--- src/rtl/serial_addsub_if.sv ---
// Handshake and operand/result bundle for the bit-serial adder/subtractor.
interface serial_addsub_if #(
    parameter int WIDTH = 8
);
    logic             start;
    logic             sub;
    logic [WIDTH-1:0] a;
    logic [WIDTH-1:0] b;
    logic             ready;
    logic             busy;
    logic             done;
    logic [WIDTH-1:0] result;
    logic             carry_out;
    logic             overflow;
    logic             zero;

    modport master (
        output start, sub, a, b,
        input  ready, busy, done, result, carry_out, overflow, zero
    );

    modport slave (
        input  start, sub, a, b,
        output ready, busy, done, result, carry_out, overflow, zero
    );
endinterface

--- src/rtl/serial_addsub.sv ---
// Bit-serial adder/subtractor: one DIGIT-bit adder slice walks a WIDTH-bit
// operand pair LSB digit first, carry registered between digits.
module serial_addsub #(
    parameter int WIDTH = 8,
    parameter int DIGIT = 1
) (
    input  logic           clk,
    input  logic           rst_n,
    serial_addsub_if.slave bus
);
    localparam int N  = WIDTH / DIGIT;
    localparam int KW = (N > 1) ? $clog2(N) : 1;
    localparam logic [KW-1:0]    K_LAST = KW'(N - 1);
    localparam logic [WIDTH-1:0] DMASK  = ~({WIDTH{1'b1}} << DIGIT);

    generate
        if (WIDTH < 2 || DIGIT < 1 || (WIDTH % DIGIT) != 0) begin : g_bad_params
            $error("serial_addsub: WIDTH must be >= 2 and a multiple of DIGIT");
        end
    endgenerate

    typedef enum logic [1:0] {IDLE, RUN, DONE} state_t;

    state_t           state_q, state_d;
    logic             accept, last;
    logic [WIDTH-1:0] a_q, b_q, wrk_q, wrk_d;
    logic             cy_q, cy_d;
    logic [KW-1:0]    k_q;
    logic [WIDTH-1:0] result_q;
    logic             carry_q, ovf_q, zero_q;
    logic [DIGIT:0]   dsum;
    int unsigned      sh;

    always_ff @(posedge clk or negedge rst_n) begin
        if (!rst_n) state_q <= IDLE;
        else        state_q <= state_d;
    end

    always_comb begin
        state_d = state_q;
        accept  = 1'b0;
        last    = 1'b0;
        unique case (state_q)
            IDLE: if (bus.start) begin
                state_d = RUN;
                accept  = 1'b1;
            end
            RUN: if (k_q == K_LAST) begin
                state_d = DONE;
                last    = 1'b1;
            end
            DONE: begin
                if (bus.start) begin
                    state_d = RUN;
                    accept  = 1'b1;
                end else begin
                    state_d = IDLE;
                end
            end
            default: state_d = IDLE;
        endcase
    end

    // Digit k is selected by shifting, then merged back under a sliding mask.
    always_comb begin
        sh    = k_q * DIGIT;
        dsum  = {1'b0, DIGIT'(a_q >> sh)} + {1'b0, DIGIT'(b_q >> sh)}
              + {{DIGIT{1'b0}}, cy_q};
        cy_d  = dsum[DIGIT];
        wrk_d = (wrk_q & ~(DMASK << sh)) | (WIDTH'(dsum[DIGIT-1:0]) << sh);
    end

    always_ff @(posedge clk or negedge rst_n) begin
        if (!rst_n) begin
            a_q      <= '0;
            b_q      <= '0;
            wrk_q    <= '0;
            cy_q     <= 1'b0;
            k_q      <= '0;
            result_q <= '0;
            carry_q  <= 1'b0;
            ovf_q    <= 1'b0;
            zero_q   <= 1'b0;
        end else if (accept) begin
            a_q  <= bus.a;
            b_q  <= bus.sub ? ~bus.b : bus.b;
            cy_q <= bus.sub;
            k_q  <= '0;
        end else if (state_q == RUN) begin
            wrk_q <= wrk_d;
            cy_q  <= cy_d;
            k_q   <= k_q + KW'(1);
            if (last) begin
                result_q <= wrk_d;
                carry_q  <= cy_d;
                zero_q   <= (wrk_d == '0);
                ovf_q    <= (a_q[WIDTH-1] == b_q[WIDTH-1]) && (wrk_d[WIDTH-1] != a_q[WIDTH-1]);
            end
        end
    end

    assign bus.ready     = (state_q != RUN);
    assign bus.busy      = (state_q == RUN);
    assign bus.done      = (state_q == DONE);
    assign bus.result    = result_q;
    assign bus.carry_out = carry_q;
    assign bus.overflow  = ovf_q;
    assign bus.zero      = zero_q;
endmodule

--- src/flat_wrapper.sv ---
// flat-port wrapper written by rule: the top's interface ports become plain ports
module serial_addsub_flat 
#(
    parameter int WIDTH = 8,
    parameter int DIGIT = 1
)
  (clk, rst_n, bus_start, bus_sub, bus_a, bus_b, bus_ready, bus_busy, bus_done, bus_result, bus_carry_out, bus_overflow, bus_zero);
  serial_addsub_if #(.WIDTH(WIDTH)) bus_i ();
  input  logic clk;
  input  logic rst_n;
  input wire logic [$bits(bus_i.start)-1:0] bus_start;
  input wire logic [$bits(bus_i.sub)-1:0] bus_sub;
  input wire logic [$bits(bus_i.a)-1:0] bus_a;
  input wire logic [$bits(bus_i.b)-1:0] bus_b;
  output wire logic [$bits(bus_i.ready)-1:0] bus_ready;
  output wire logic [$bits(bus_i.busy)-1:0] bus_busy;
  output wire logic [$bits(bus_i.done)-1:0] bus_done;
  output wire logic [$bits(bus_i.result)-1:0] bus_result;
  output wire logic [$bits(bus_i.carry_out)-1:0] bus_carry_out;
  output wire logic [$bits(bus_i.overflow)-1:0] bus_overflow;
  output wire logic [$bits(bus_i.zero)-1:0] bus_zero;
  assign bus_i.start = bus_start;
  assign bus_i.sub = bus_sub;
  assign bus_i.a = bus_a;
  assign bus_i.b = bus_b;
  assign bus_ready = bus_i.ready;
  assign bus_busy = bus_i.busy;
  assign bus_done = bus_i.done;
  assign bus_result = bus_i.result;
  assign bus_carry_out = bus_i.carry_out;
  assign bus_overflow = bus_i.overflow;
  assign bus_zero = bus_i.zero;
  serial_addsub #(.WIDTH(WIDTH), .DIGIT(DIGIT)) u_core (.clk(clk), .rst_n(rst_n), .bus(bus_i));
endmodule
--- config.mk ---
export PLATFORM = asap7
export DESIGN_NAME = serial_addsub_flat
export DESIGN_NICKNAME = d
export VERILOG_FILES = /design/src/rtl/serial_addsub_if.sv /design/src/rtl/serial_addsub.sv /design/src/flat_wrapper.sv
export SDC_FILE = /design/constraint.sdc
export NUM_CORES = 1
export LEC_CHECK = 0
export BUFFER_PORTS_ARGS = -buffer_cell BUFx2_ASAP7_75t_R
export CORE_MARGIN = 1
export CORE_UTILIZATION = 38
export CORNER = BC
export DETAILED_ROUTE_END_ITERATION = 10
export SYNTH_ARGS = -nofsm -noshare
export SYNTH_HDL_FRONTEND = slang
export SYNTH_SLANG_ARGS = --single-unit
export TNS_END_PERCENT = 1
--- constraint.sdc ---
# times in ps, capacitances in fF
create_clock -name clk -period 376 [get_ports clk]
set_input_delay 75.2 -clock clk [delete_from_list [all_inputs] [get_ports clk]]
set_output_delay 75.2 -clock clk [all_outputs]
set_load 5 [all_outputs]
==> metrics.cfg, run 1 <==
[run_status]
status=finished clean

[place]
portBuffers=33
hpwl_um=397
gp_congestion=0.560
dpl_cell_area_sq_um=36.8
dp_slack_ps=70.1

[floorplan]
io_pins=34
fp.dieH_um=11.1
fp-row-count=33
core_sq_um=80.8
die_area_sq_um=124
start_util=0.392
die_w_um=11.1

[synth]
syn_area_per_cell_sq_um=0.144
synth_seq_cells=40
synth-async-reset-ratio=1.00
synth_top_area_frac=0.478
syn_inst=220
synth_flop_cell=DFFASRHQNx1
yosys_warnings=1
yosys.area.top_type=DFFASRHQNx1
synth_cell_types=28
mappedNetlistArea_sq_um=31.7
netlist_top_cells_area=DFFASRHQNx1, NAND2x1, OA21x2
yosysSeqAreaShare=0.478

[cells_and_area]
final_cell_mix=BUFx2, DFFASRHQNx1, TIEHIx1
syn_to_final_growth_pct=18.2
finalNetCount=311
n_fill_cell=427
drive_gt1_frac=0.320
fin_area_sq_um=37.5
antenna_cells=0

[timing]
worstMarginPinSlew_ps=129
post-route-period-util=0.833
whs_ps=39.4
relSlewSlack=0.597
tns_ps=0
clock.fmax_ghz=3.19
fin_ws_ps=62.8
rsz0062_at_grt=false
drv_slew=0
clock_skew_ps=3.72
fin_crit_ps=313
setup_viol=0
hold_viol_final=0

[worst_setup_path]
critPathMaxStageDelay_ps=72
cp_cell_sequence=INVx1 > OA211x2 > AOI21x1 > FAx1 > BUFx3 > AND4x1 > AO21x1 > AND4x1 > AO22x2
crit_arrival_ps=340
reg2reg_slack_ps=63
r2r-start=u_core.k_q[2]
reg2reg_depth=9
reg2reg_to=u_core.bus.zero
cp_slowest_cell=DFFASRHQNx1
cpMostUsedCell=AND4x1
crit_path_start_kind=register
cp_max_fo=12
crit_required_ps=403
crit_type=reg2reg
end_kind=register

[routing]
drc=0
antenna_left=0
wirelength_um=533
wire_per_inst_um=1.49
viasPerCell=5.81
dr.pass1.iters=2
num_vias=2073
initialDrtViolationCount=34

[hold_path]
hold_path_class=reg2reg
hold_end=u_core.cy_q
hp-start=u_core.cy_q
whs_path_depth=1

[flow_run]
drv_cap=0

[global_route]
first_global_vias=1965
grt_pass1_wl_um=901
grt_max_degree=41
grt-ovfl-total=0
gr-usage-all-layers=0.0567

[clock_tree]
cts_setup_buffers=0
ctsRootBufferMaster=BUFx2
cts-buffers-inserted=5
clock-sinks=40
cts_resized=0
hold_buffers=0
cts_tree=built
cts.clk_slew.worst_paths_ps=26
insertion_delay_ps=39
clockBufferDepth=2
cts_max_level=2

[power]
leakage_nw=17.8
p_per_area_nw_per_um2=25800
peakVddDrop_mv=5.99

-- layout make-up --
class | instances | area (sq um) | area share
flip-flops and latches | 40 | 15.2 | 0.405
well taps | 66 | 1.92 | 0.0514
repair buffers | 36 | 2.67 | 0.0712
clock buffers | 8 | 0.685 | 0.0183
multi-input cells | 139 | 13.9 | 0.372
inverters | 28 | 1.34 | 0.0358
tie cells | 40 | 1.75 | 0.0467
-- critical path: cells and delay by family (launching register included) --
family                   cells  cell delay [ps]
AO/OA/AOI/OAI                4               87
flip-flops                   1               72
buffers and inverters        2               55
AND/OR/NAND/NOR              2               47
adder cells (fa/ha/maj)      1               36
-- sequential cells by signal (all words and copies together), names as in the netlist --
register	cells
u_core.a_q	8
u_core.b_q	8
u_core.bus.result	8
u_core.wrk_q	7
u_core.k_q	3
u_core.state_q	2
u_core.bus.carry_out	1
u_core.bus.overflow	1
u_core.bus.zero	1
u_core.cy_q	1
-- how the worst max path moves through the flow --
stage	from	to	slack, ps	cells after the start
finish	u_core.k_q[2]	u_core.bus.zero	63	9
global route	u_core.k_q[2]	u_core.bus.zero	55	9
CTS	u_core.k_q[2]	u_core.bus.zero	66	9
detailed placement	u_core.k_q[2]	u_core.bus.zero	70	9
global placement	u_core.k_q[2]	u_core.bus.zero	76	9
floorplan	u_core.k_q[0]	u_core.bus.zero	80	11
-- cells by family (layout without fill, tap and decap cells) --
group | count (synthesis) | after routing | share of synthesized area
simple gates | 71 | 71 | 0.199
flops | 40 | 40 | 0.478
other cells | 1 | 40 | 0.00138
buf+inv | 40 | 72 | 0.0805
compound gates | 59 | 59 | 0.194
xor+xnor | 8 | 8 | 0.0405
fa+ha+maj | 1 | 1 | 0.00644
-- per-stage QoR --
| step | total power, mW | utilization | std cells |
|---|---|---|---|
| 6_report | 0.967 | 0.464 | 357 |
| 2_1_floorplan | 0.817 | - | 259 |
| 3_3_place_gp | 0.885 | 0.455 | 349 |
| 5_1_grt | 1.00 | 0.464 | 357 |
| 4_1_cts | 0.970 | 0.464 | 357 |
| 3_5_place_dp | 0.887 | 0.455 | 349 |
-- cells in the mapped netlist, drive strengths merged (2+ instances only) --
cell,n
DFFASRHQN,40
INV,28
NAND2,21
AO21,20
OA21,18
AND2,13
AOI21,12
BUF,12
NOR2,11
OR3,10
AND3,8
AND4,6
XOR2,5
OA211,4
OAI22,3
XNOR2,3
OR2,2
-- per-layer routing --
| metal | vias up | part of all wire | routed length [um] | global-route usage |
|---|---|---|---|---|
| M6 | 0 | 0 | 0 | 0 |
| M2 | 1157 | 0.41 | 220 | 0.129 |
| M3 | 81 | 0.46 | 246 | 0.104 |
| M1 | 815 | - | - | - |
| M5 | 0 | 0.036 | 19 | 0.0207 |
| M4 | 20 | 0.088 | 47 | 0.0268 |
| M7 | - | 0 | 0 | 0 |
-- power by group --
group | internal, mW | switching, mW
Combinational | 0.247 | 0.304
Sequential | 0.272 | 0.0573
Clock | 0.0366 | 0.0500
No activity file was read; power rests on OpenSTA's default activity.
==> run 2, diff against run 1 <==
clock period = 290 ps   (was 376 ps; I/O delays follow)
==> run 2 against run 1 <==
Fmax grew 10%. Combinational power grew 43%. Core utilization rose by 1.6 points. Critical path depth up 2. Critical path type unchanged. Sequential share of layout area shrank 1.4 points. Register-to-register slack got worse by 58 ps. Routed wire length rose by 0.75%. Setup slack lost 58 ps. Sequential cell count is the same. Via count about the same. Die area unchanged. Critical endpoint unchanged. First-iteration DRC count rose by 50%.
==> metrics.cfg, run 2 (synthesis results as in run 1) <==
[floorplan]
fp.dieH_um=11.1
start_util=0.392
io_pins=34
fp-row-count=33
core_sq_um=80.8
die_w_um=11.1
die_area_sq_um=124

[global_route]
grt_pass1_wl_um=924
first_global_vias=2040
grt_max_degree=41
grt-ovfl-total=0
gr-usage-all-layers=0.0577

[worst_setup_path]
end_kind=register
crit_start=u_core.k_q[1]
crit_required_ps=317
cp_slowest_cell=DFFASRHQNx1
reg2reg_slack_ps=5
cp_max_fo=20
crit_path_start_kind=register
r2r-start=u_core.k_q[1]
critPathMaxStageDelay_ps=45
cp_cell_sequence=BUFx6f > OR3x1 > OA211x2 > OA21x2 > AOI21x1 > FAx1 > BUFx3 > AND4x1 > AO21x1 > AND4x1 > AO22x2
crit_arrival_ps=312
crit_type=reg2reg
cpMostUsedCell=AND4x1

[place]
portBuffers=33
hpwl_um=404
dpl_cell_area_sq_um=37.6
gp_congestion=0.541

[power]
pwr-share-comb=0.578
clkPwrFrac=0.113
leakage_nw=19.0
peakVddDrop_mv=7.66
seqPwrFrac=0.310
internal_power_uw=815
swShare=0.403
p_per_area_nw_per_um2=35200
power.total_mw=1.37
p_sw_uw=551

[timing]
relSlewSlack=0.585
post-route-period-util=0.982
setup_viol=0
worstMarginPinSlew_ps=133
drv_slew=0
rsz0062_at_grt=true
clock_skew_ps=3.98
hold_viol_final=0
clock.fmax_ghz=3.51
fin_crit_ps=285

[clock_tree]
cts_tree=built
clock-sinks=40
cts_max_level=2
cts-buffers-inserted=5
insertion_delay_ps=40
cts.clk_slew.worst_paths_ps=27
clockBufferDepth=2
ctsRootBufferMaster=BUFx2

[cells_and_area]
syn_to_final_growth_pct=22.3
finalNetCount=320
fin_area_sq_um=38.8
n_fill_cell=454
antenna_cells=0
drive_gt1_frac=0.347
final_cell_mix=DFFASRHQNx1, TIEHIx1, BUFx2

[routing]
num_vias=2071
wire_per_inst_um=1.47
wirelength_um=537
antenna_left=0
drc=0
wl_m2_um=218
dr.pass1.iters=3
highest_layer=M5
initialDrtViolationCount=51
wl_m4_um=45
wl_m3_um=255
viasPerCell=5.66

[hold_path]
hp-start=bus_a[5]
hold_path_class=in2reg

[run_status]
status=finished clean

[flow_run]
drv_cap=0

[run 2: changes by cell type in the layout (fill, tap and decap cells not counted), sizes merged]
cell,change
BUF,+9
[run 2: critical path: cells and delay by family (launching register included)]
family                   cells  cell delay [ps]
adder cells (fa/ha/maj)      1               33
AND/OR/NAND/NOR              3               67
AO/OA/AOI/OAI                5               79
flip-flops                   1               45
buffers and inverters        2               43
[run 2: worst paths after layout]
path	to	cells after the start
min in group asynchronous	u_core.bus.result[1]	1
max in group asynchronous	u_core.k_q[0]	1
worst max register to register	u_core.bus.zero	11
worst min-delay path	u_core.a_q[5]	2
worst min register to register	u_core.cy_q	1
worst max-delay path	u_core.bus.zero	11
[run 2: power by group through the flow]
stage / registers [mW] / clock network, mW / logic [mW]
finish: 0.423 / 0.154 / 0.789
detailed placement: 0.430 / 0 / 0.770
global placement: 0.431 / 0 / 0.763
CTS: 0.424 / 0.156 / 0.770
floorplan: 0.423 / 0 / 0.648
global route: 0.430 / 0.162 / 0.827
[run 2: final cells by class]
| type | count | area [sq um] | area share |
|---|---|---|---|
| Sequential cell | 40 | 15.2 | 0.391 |
| Multi-Input combinational cell | 139 | 14.0 | 0.361 |
| Timing Repair Buffer | 45 | 3.57 | 0.0921 |
| Tap cell | 66 | 1.92 | 0.0496 |
| Tie cell | 40 | 1.75 | 0.0451 |
| Inverter | 28 | 1.36 | 0.0350 |
| Clock buffer | 8 | 1.01 | 0.0259 |
[run 2: timing repair]
action	4_1_cts	5_1_grt
resized for setup	0	1
endpoints found under the setup margin	0	1
setup buffers	0	1
hold buffers	0	0
[run 2: metal layers]
layer,GRT usage,up-vias
M1,-,833
M4,0.0232,19
M5,0.0176,0
M7,0,-
M6,0,0
M3,0.114,83
M2,0.127,1136
[run 2: through the flow]
| stage | utilization | TNS [ps] | instances | setup slack (ps) | hold slack (ps) |
|---|---|---|---|---|---|
| floorplan | - | 0 | 259 | 2.09 | 38.1 |
| global placement | 0.465 | 0 | 357 | 10.3 | 39.1 |
| detailed placement | 0.465 | 0 | 357 | 6.44 | 39.5 |
| CTS | 0.478 | 0 | 365 | 2.14 | 26.6 |
| global route | 0.480 | -3.75 | 366 | -3.75 | 24.8 |
| finish | 0.480 | 0 | 366 | 5.15 | 27.6 |
==> run 3, diff against run 2 <==
CTS_BUF_LIST = BUFx8_ASAP7_75t_R BUFx16f_ASAP7_75t_R   (was default)
MAX_ROUTING_LAYER = M5   (was default)
==> run 3 against run 2 <==
Cell count grew 0.55%. Global-route usage rose by 1.6 points. Routed wire length decreased by 1.1%.
==> metrics.cfg, run 3 (synthesis results as in run 1) <==
[run_status]
status=finished clean

[clock_tree]
clock-sinks=40
insertion_delay_ps=36
cts_max_level=2
hold_buffers=0
ctsRootBufferMaster=BUFx8
cts-buffers-inserted=5
cts.clk_slew.worst_paths_ps=12
cts_tree=built
clockBufferDepth=2

[routing]
wl_m3_um=248
antenna_left=0
wl_m2_um=228
dr.pass1.iters=3
wirelength_um=531
viasPerCell=5.73
wl_m4_um=40
wire_per_inst_um=1.44
drc=0
initialDrtViolationCount=65
num_vias=2107
highest_layer=M5

[place]
portBuffers=33
hpwl_um=400
gp_congestion=0.575
dpl_cell_area_sq_um=37.6
place_inst=357

[worst_setup_path]
r2r-start=u_core.k_q[1]
crit_path_start_kind=register
end_kind=register
crit_type=reg2reg
cpMostUsedCell=AND4x1
cp_slowest_cell=DFFASRHQNx1
critPathMaxStageDelay_ps=45
reg2reg_to=u_core.bus.zero
cp_top_family=compound AO/OA/AOI/OAI gates
cp_cell_sequence=BUFx6f > OR3x1 > OA211x2 > OA21x2 > AOI21x1 > FAx1 > BUFx3 > AND4x1 > AO21x1 > AND4x1 > AO22x2
crit_required_ps=312
crit_arrival_ps=310
reg2reg_slack_ps=2
cp_max_fo=10
reg2reg_depth=11
crit_buf_inv=2

[global_route]
first_global_vias=1982
grt_max_degree=41
grt-ovfl-total=0
grt_pass1_wl_um=913
gr-usage-all-layers=0.0735

[floorplan]
die_w_um=11.1
start_util=0.392
core_sq_um=80.8
die_area_sq_um=124
fp-row-count=33
fp.dieH_um=11.1
io_pins=34

[timing]
worstMarginPinSlew_ps=130
relSlewSlack=0.593
clock.fmax_ghz=3.48
clock_skew_ps=2.03
setup_viol=0
hold_viol_final=0
rsz0062_at_grt=true
post-route-period-util=0.992
drv_slew=0
fin_crit_ps=288

[hold_path]
whs_path_depth=2
hp-start=bus_a[1]
hold_path_class=in2reg
hold_end=u_core.a_q[1]

[power]
power.total_mw=1.37
leakage_nw=19.2
p_per_area_nw_per_um2=35100
peakVddDrop_mv=7.89

[flow_run]
drv_cap=0

[cells_and_area]
drive_gt1_frac=0.348
multiInputGateArea_sq_um=14.0
fin_cells=368
seq_area_sq_um=15.2
n_fill_cell=451
finalNetCount=323
fin_area_sq_um=39.0
antenna_cells=0
syn_to_final_growth_pct=23.0
final_cell_mix=DFFASRHQNx1, TIEHIx1, BUFx2

run 3: changes by cell type in the layout (fill, tap and decap cells not counted), sizes merged:
cell  previous run  this run
INV             28        30
run 3: per-layer routing:
metal / global-route usage / vias to the layer above
M7: - / -
M6: - / 0
M5: 0.0142 / 0
M4: 0.0209 / 17
M3: 0.109 / 101
M2: 0.131 / 1151
M1: - / 838
run 3: how the worst max path moves through the flow:
| stage | slack [ps] | cells past startpoint | startpoint | end |
|---|---|---|---|---|
| after global placement | 10 | 11 | u_core.k_q[1] | u_core.bus.zero |
| after global routing | -5 | 11 | u_core.k_q[0] | u_core.bus.zero |
| after floorplan | 2 | 12 | u_core.k_q[1] | u_core.bus.zero |
| final | 2 | 11 | u_core.k_q[1] | u_core.bus.zero |
| after CTS | 4 | 12 | u_core.k_q[1] | u_core.bus.zero |
| after detailed placement | 6 | 12 | u_core.k_q[1] | u_core.bus.zero |
run 3: cell type report:
type	count	share of cell area
clock inverter	2	0.00262
inverter	28	0.0348
sequential	40	0.389
tap	66	0.0494
clock buffer	5	0.0224
multi-input combinational	139	0.359
timing repair buffer	48	0.0976
tie	40	0.0449
run 3: per-stage QoR:
step	setup WS (ps)	hold WS, ps	setup TNS [ps]	utilization
floorplan	2.09	38.1	0	-
global placement	10.2	39.1	0	0.465
detailed placement	6.40	39.6	0	0.465
CTS	4.42	33.8	0	0.477
global route	-4.80	31.9	-4.80	0.482
finish	2.31	33.7	0	0.482
run 3: power by group:
| part | internal [mW] | leakage (nW) | switching [mW] |
|---|---|---|---|
| Clock | 0.0800 | 0.810 | 0.0664 |
| Sequential | 0.355 | 4.80 | 0.0708 |
| Combinational | 0.380 | 13.6 | 0.416 |
run 3: repair_timing:
action,CTS,global route
resized for setup,0,1
setup buffers,0,2
setup endpoints to repair,0,1
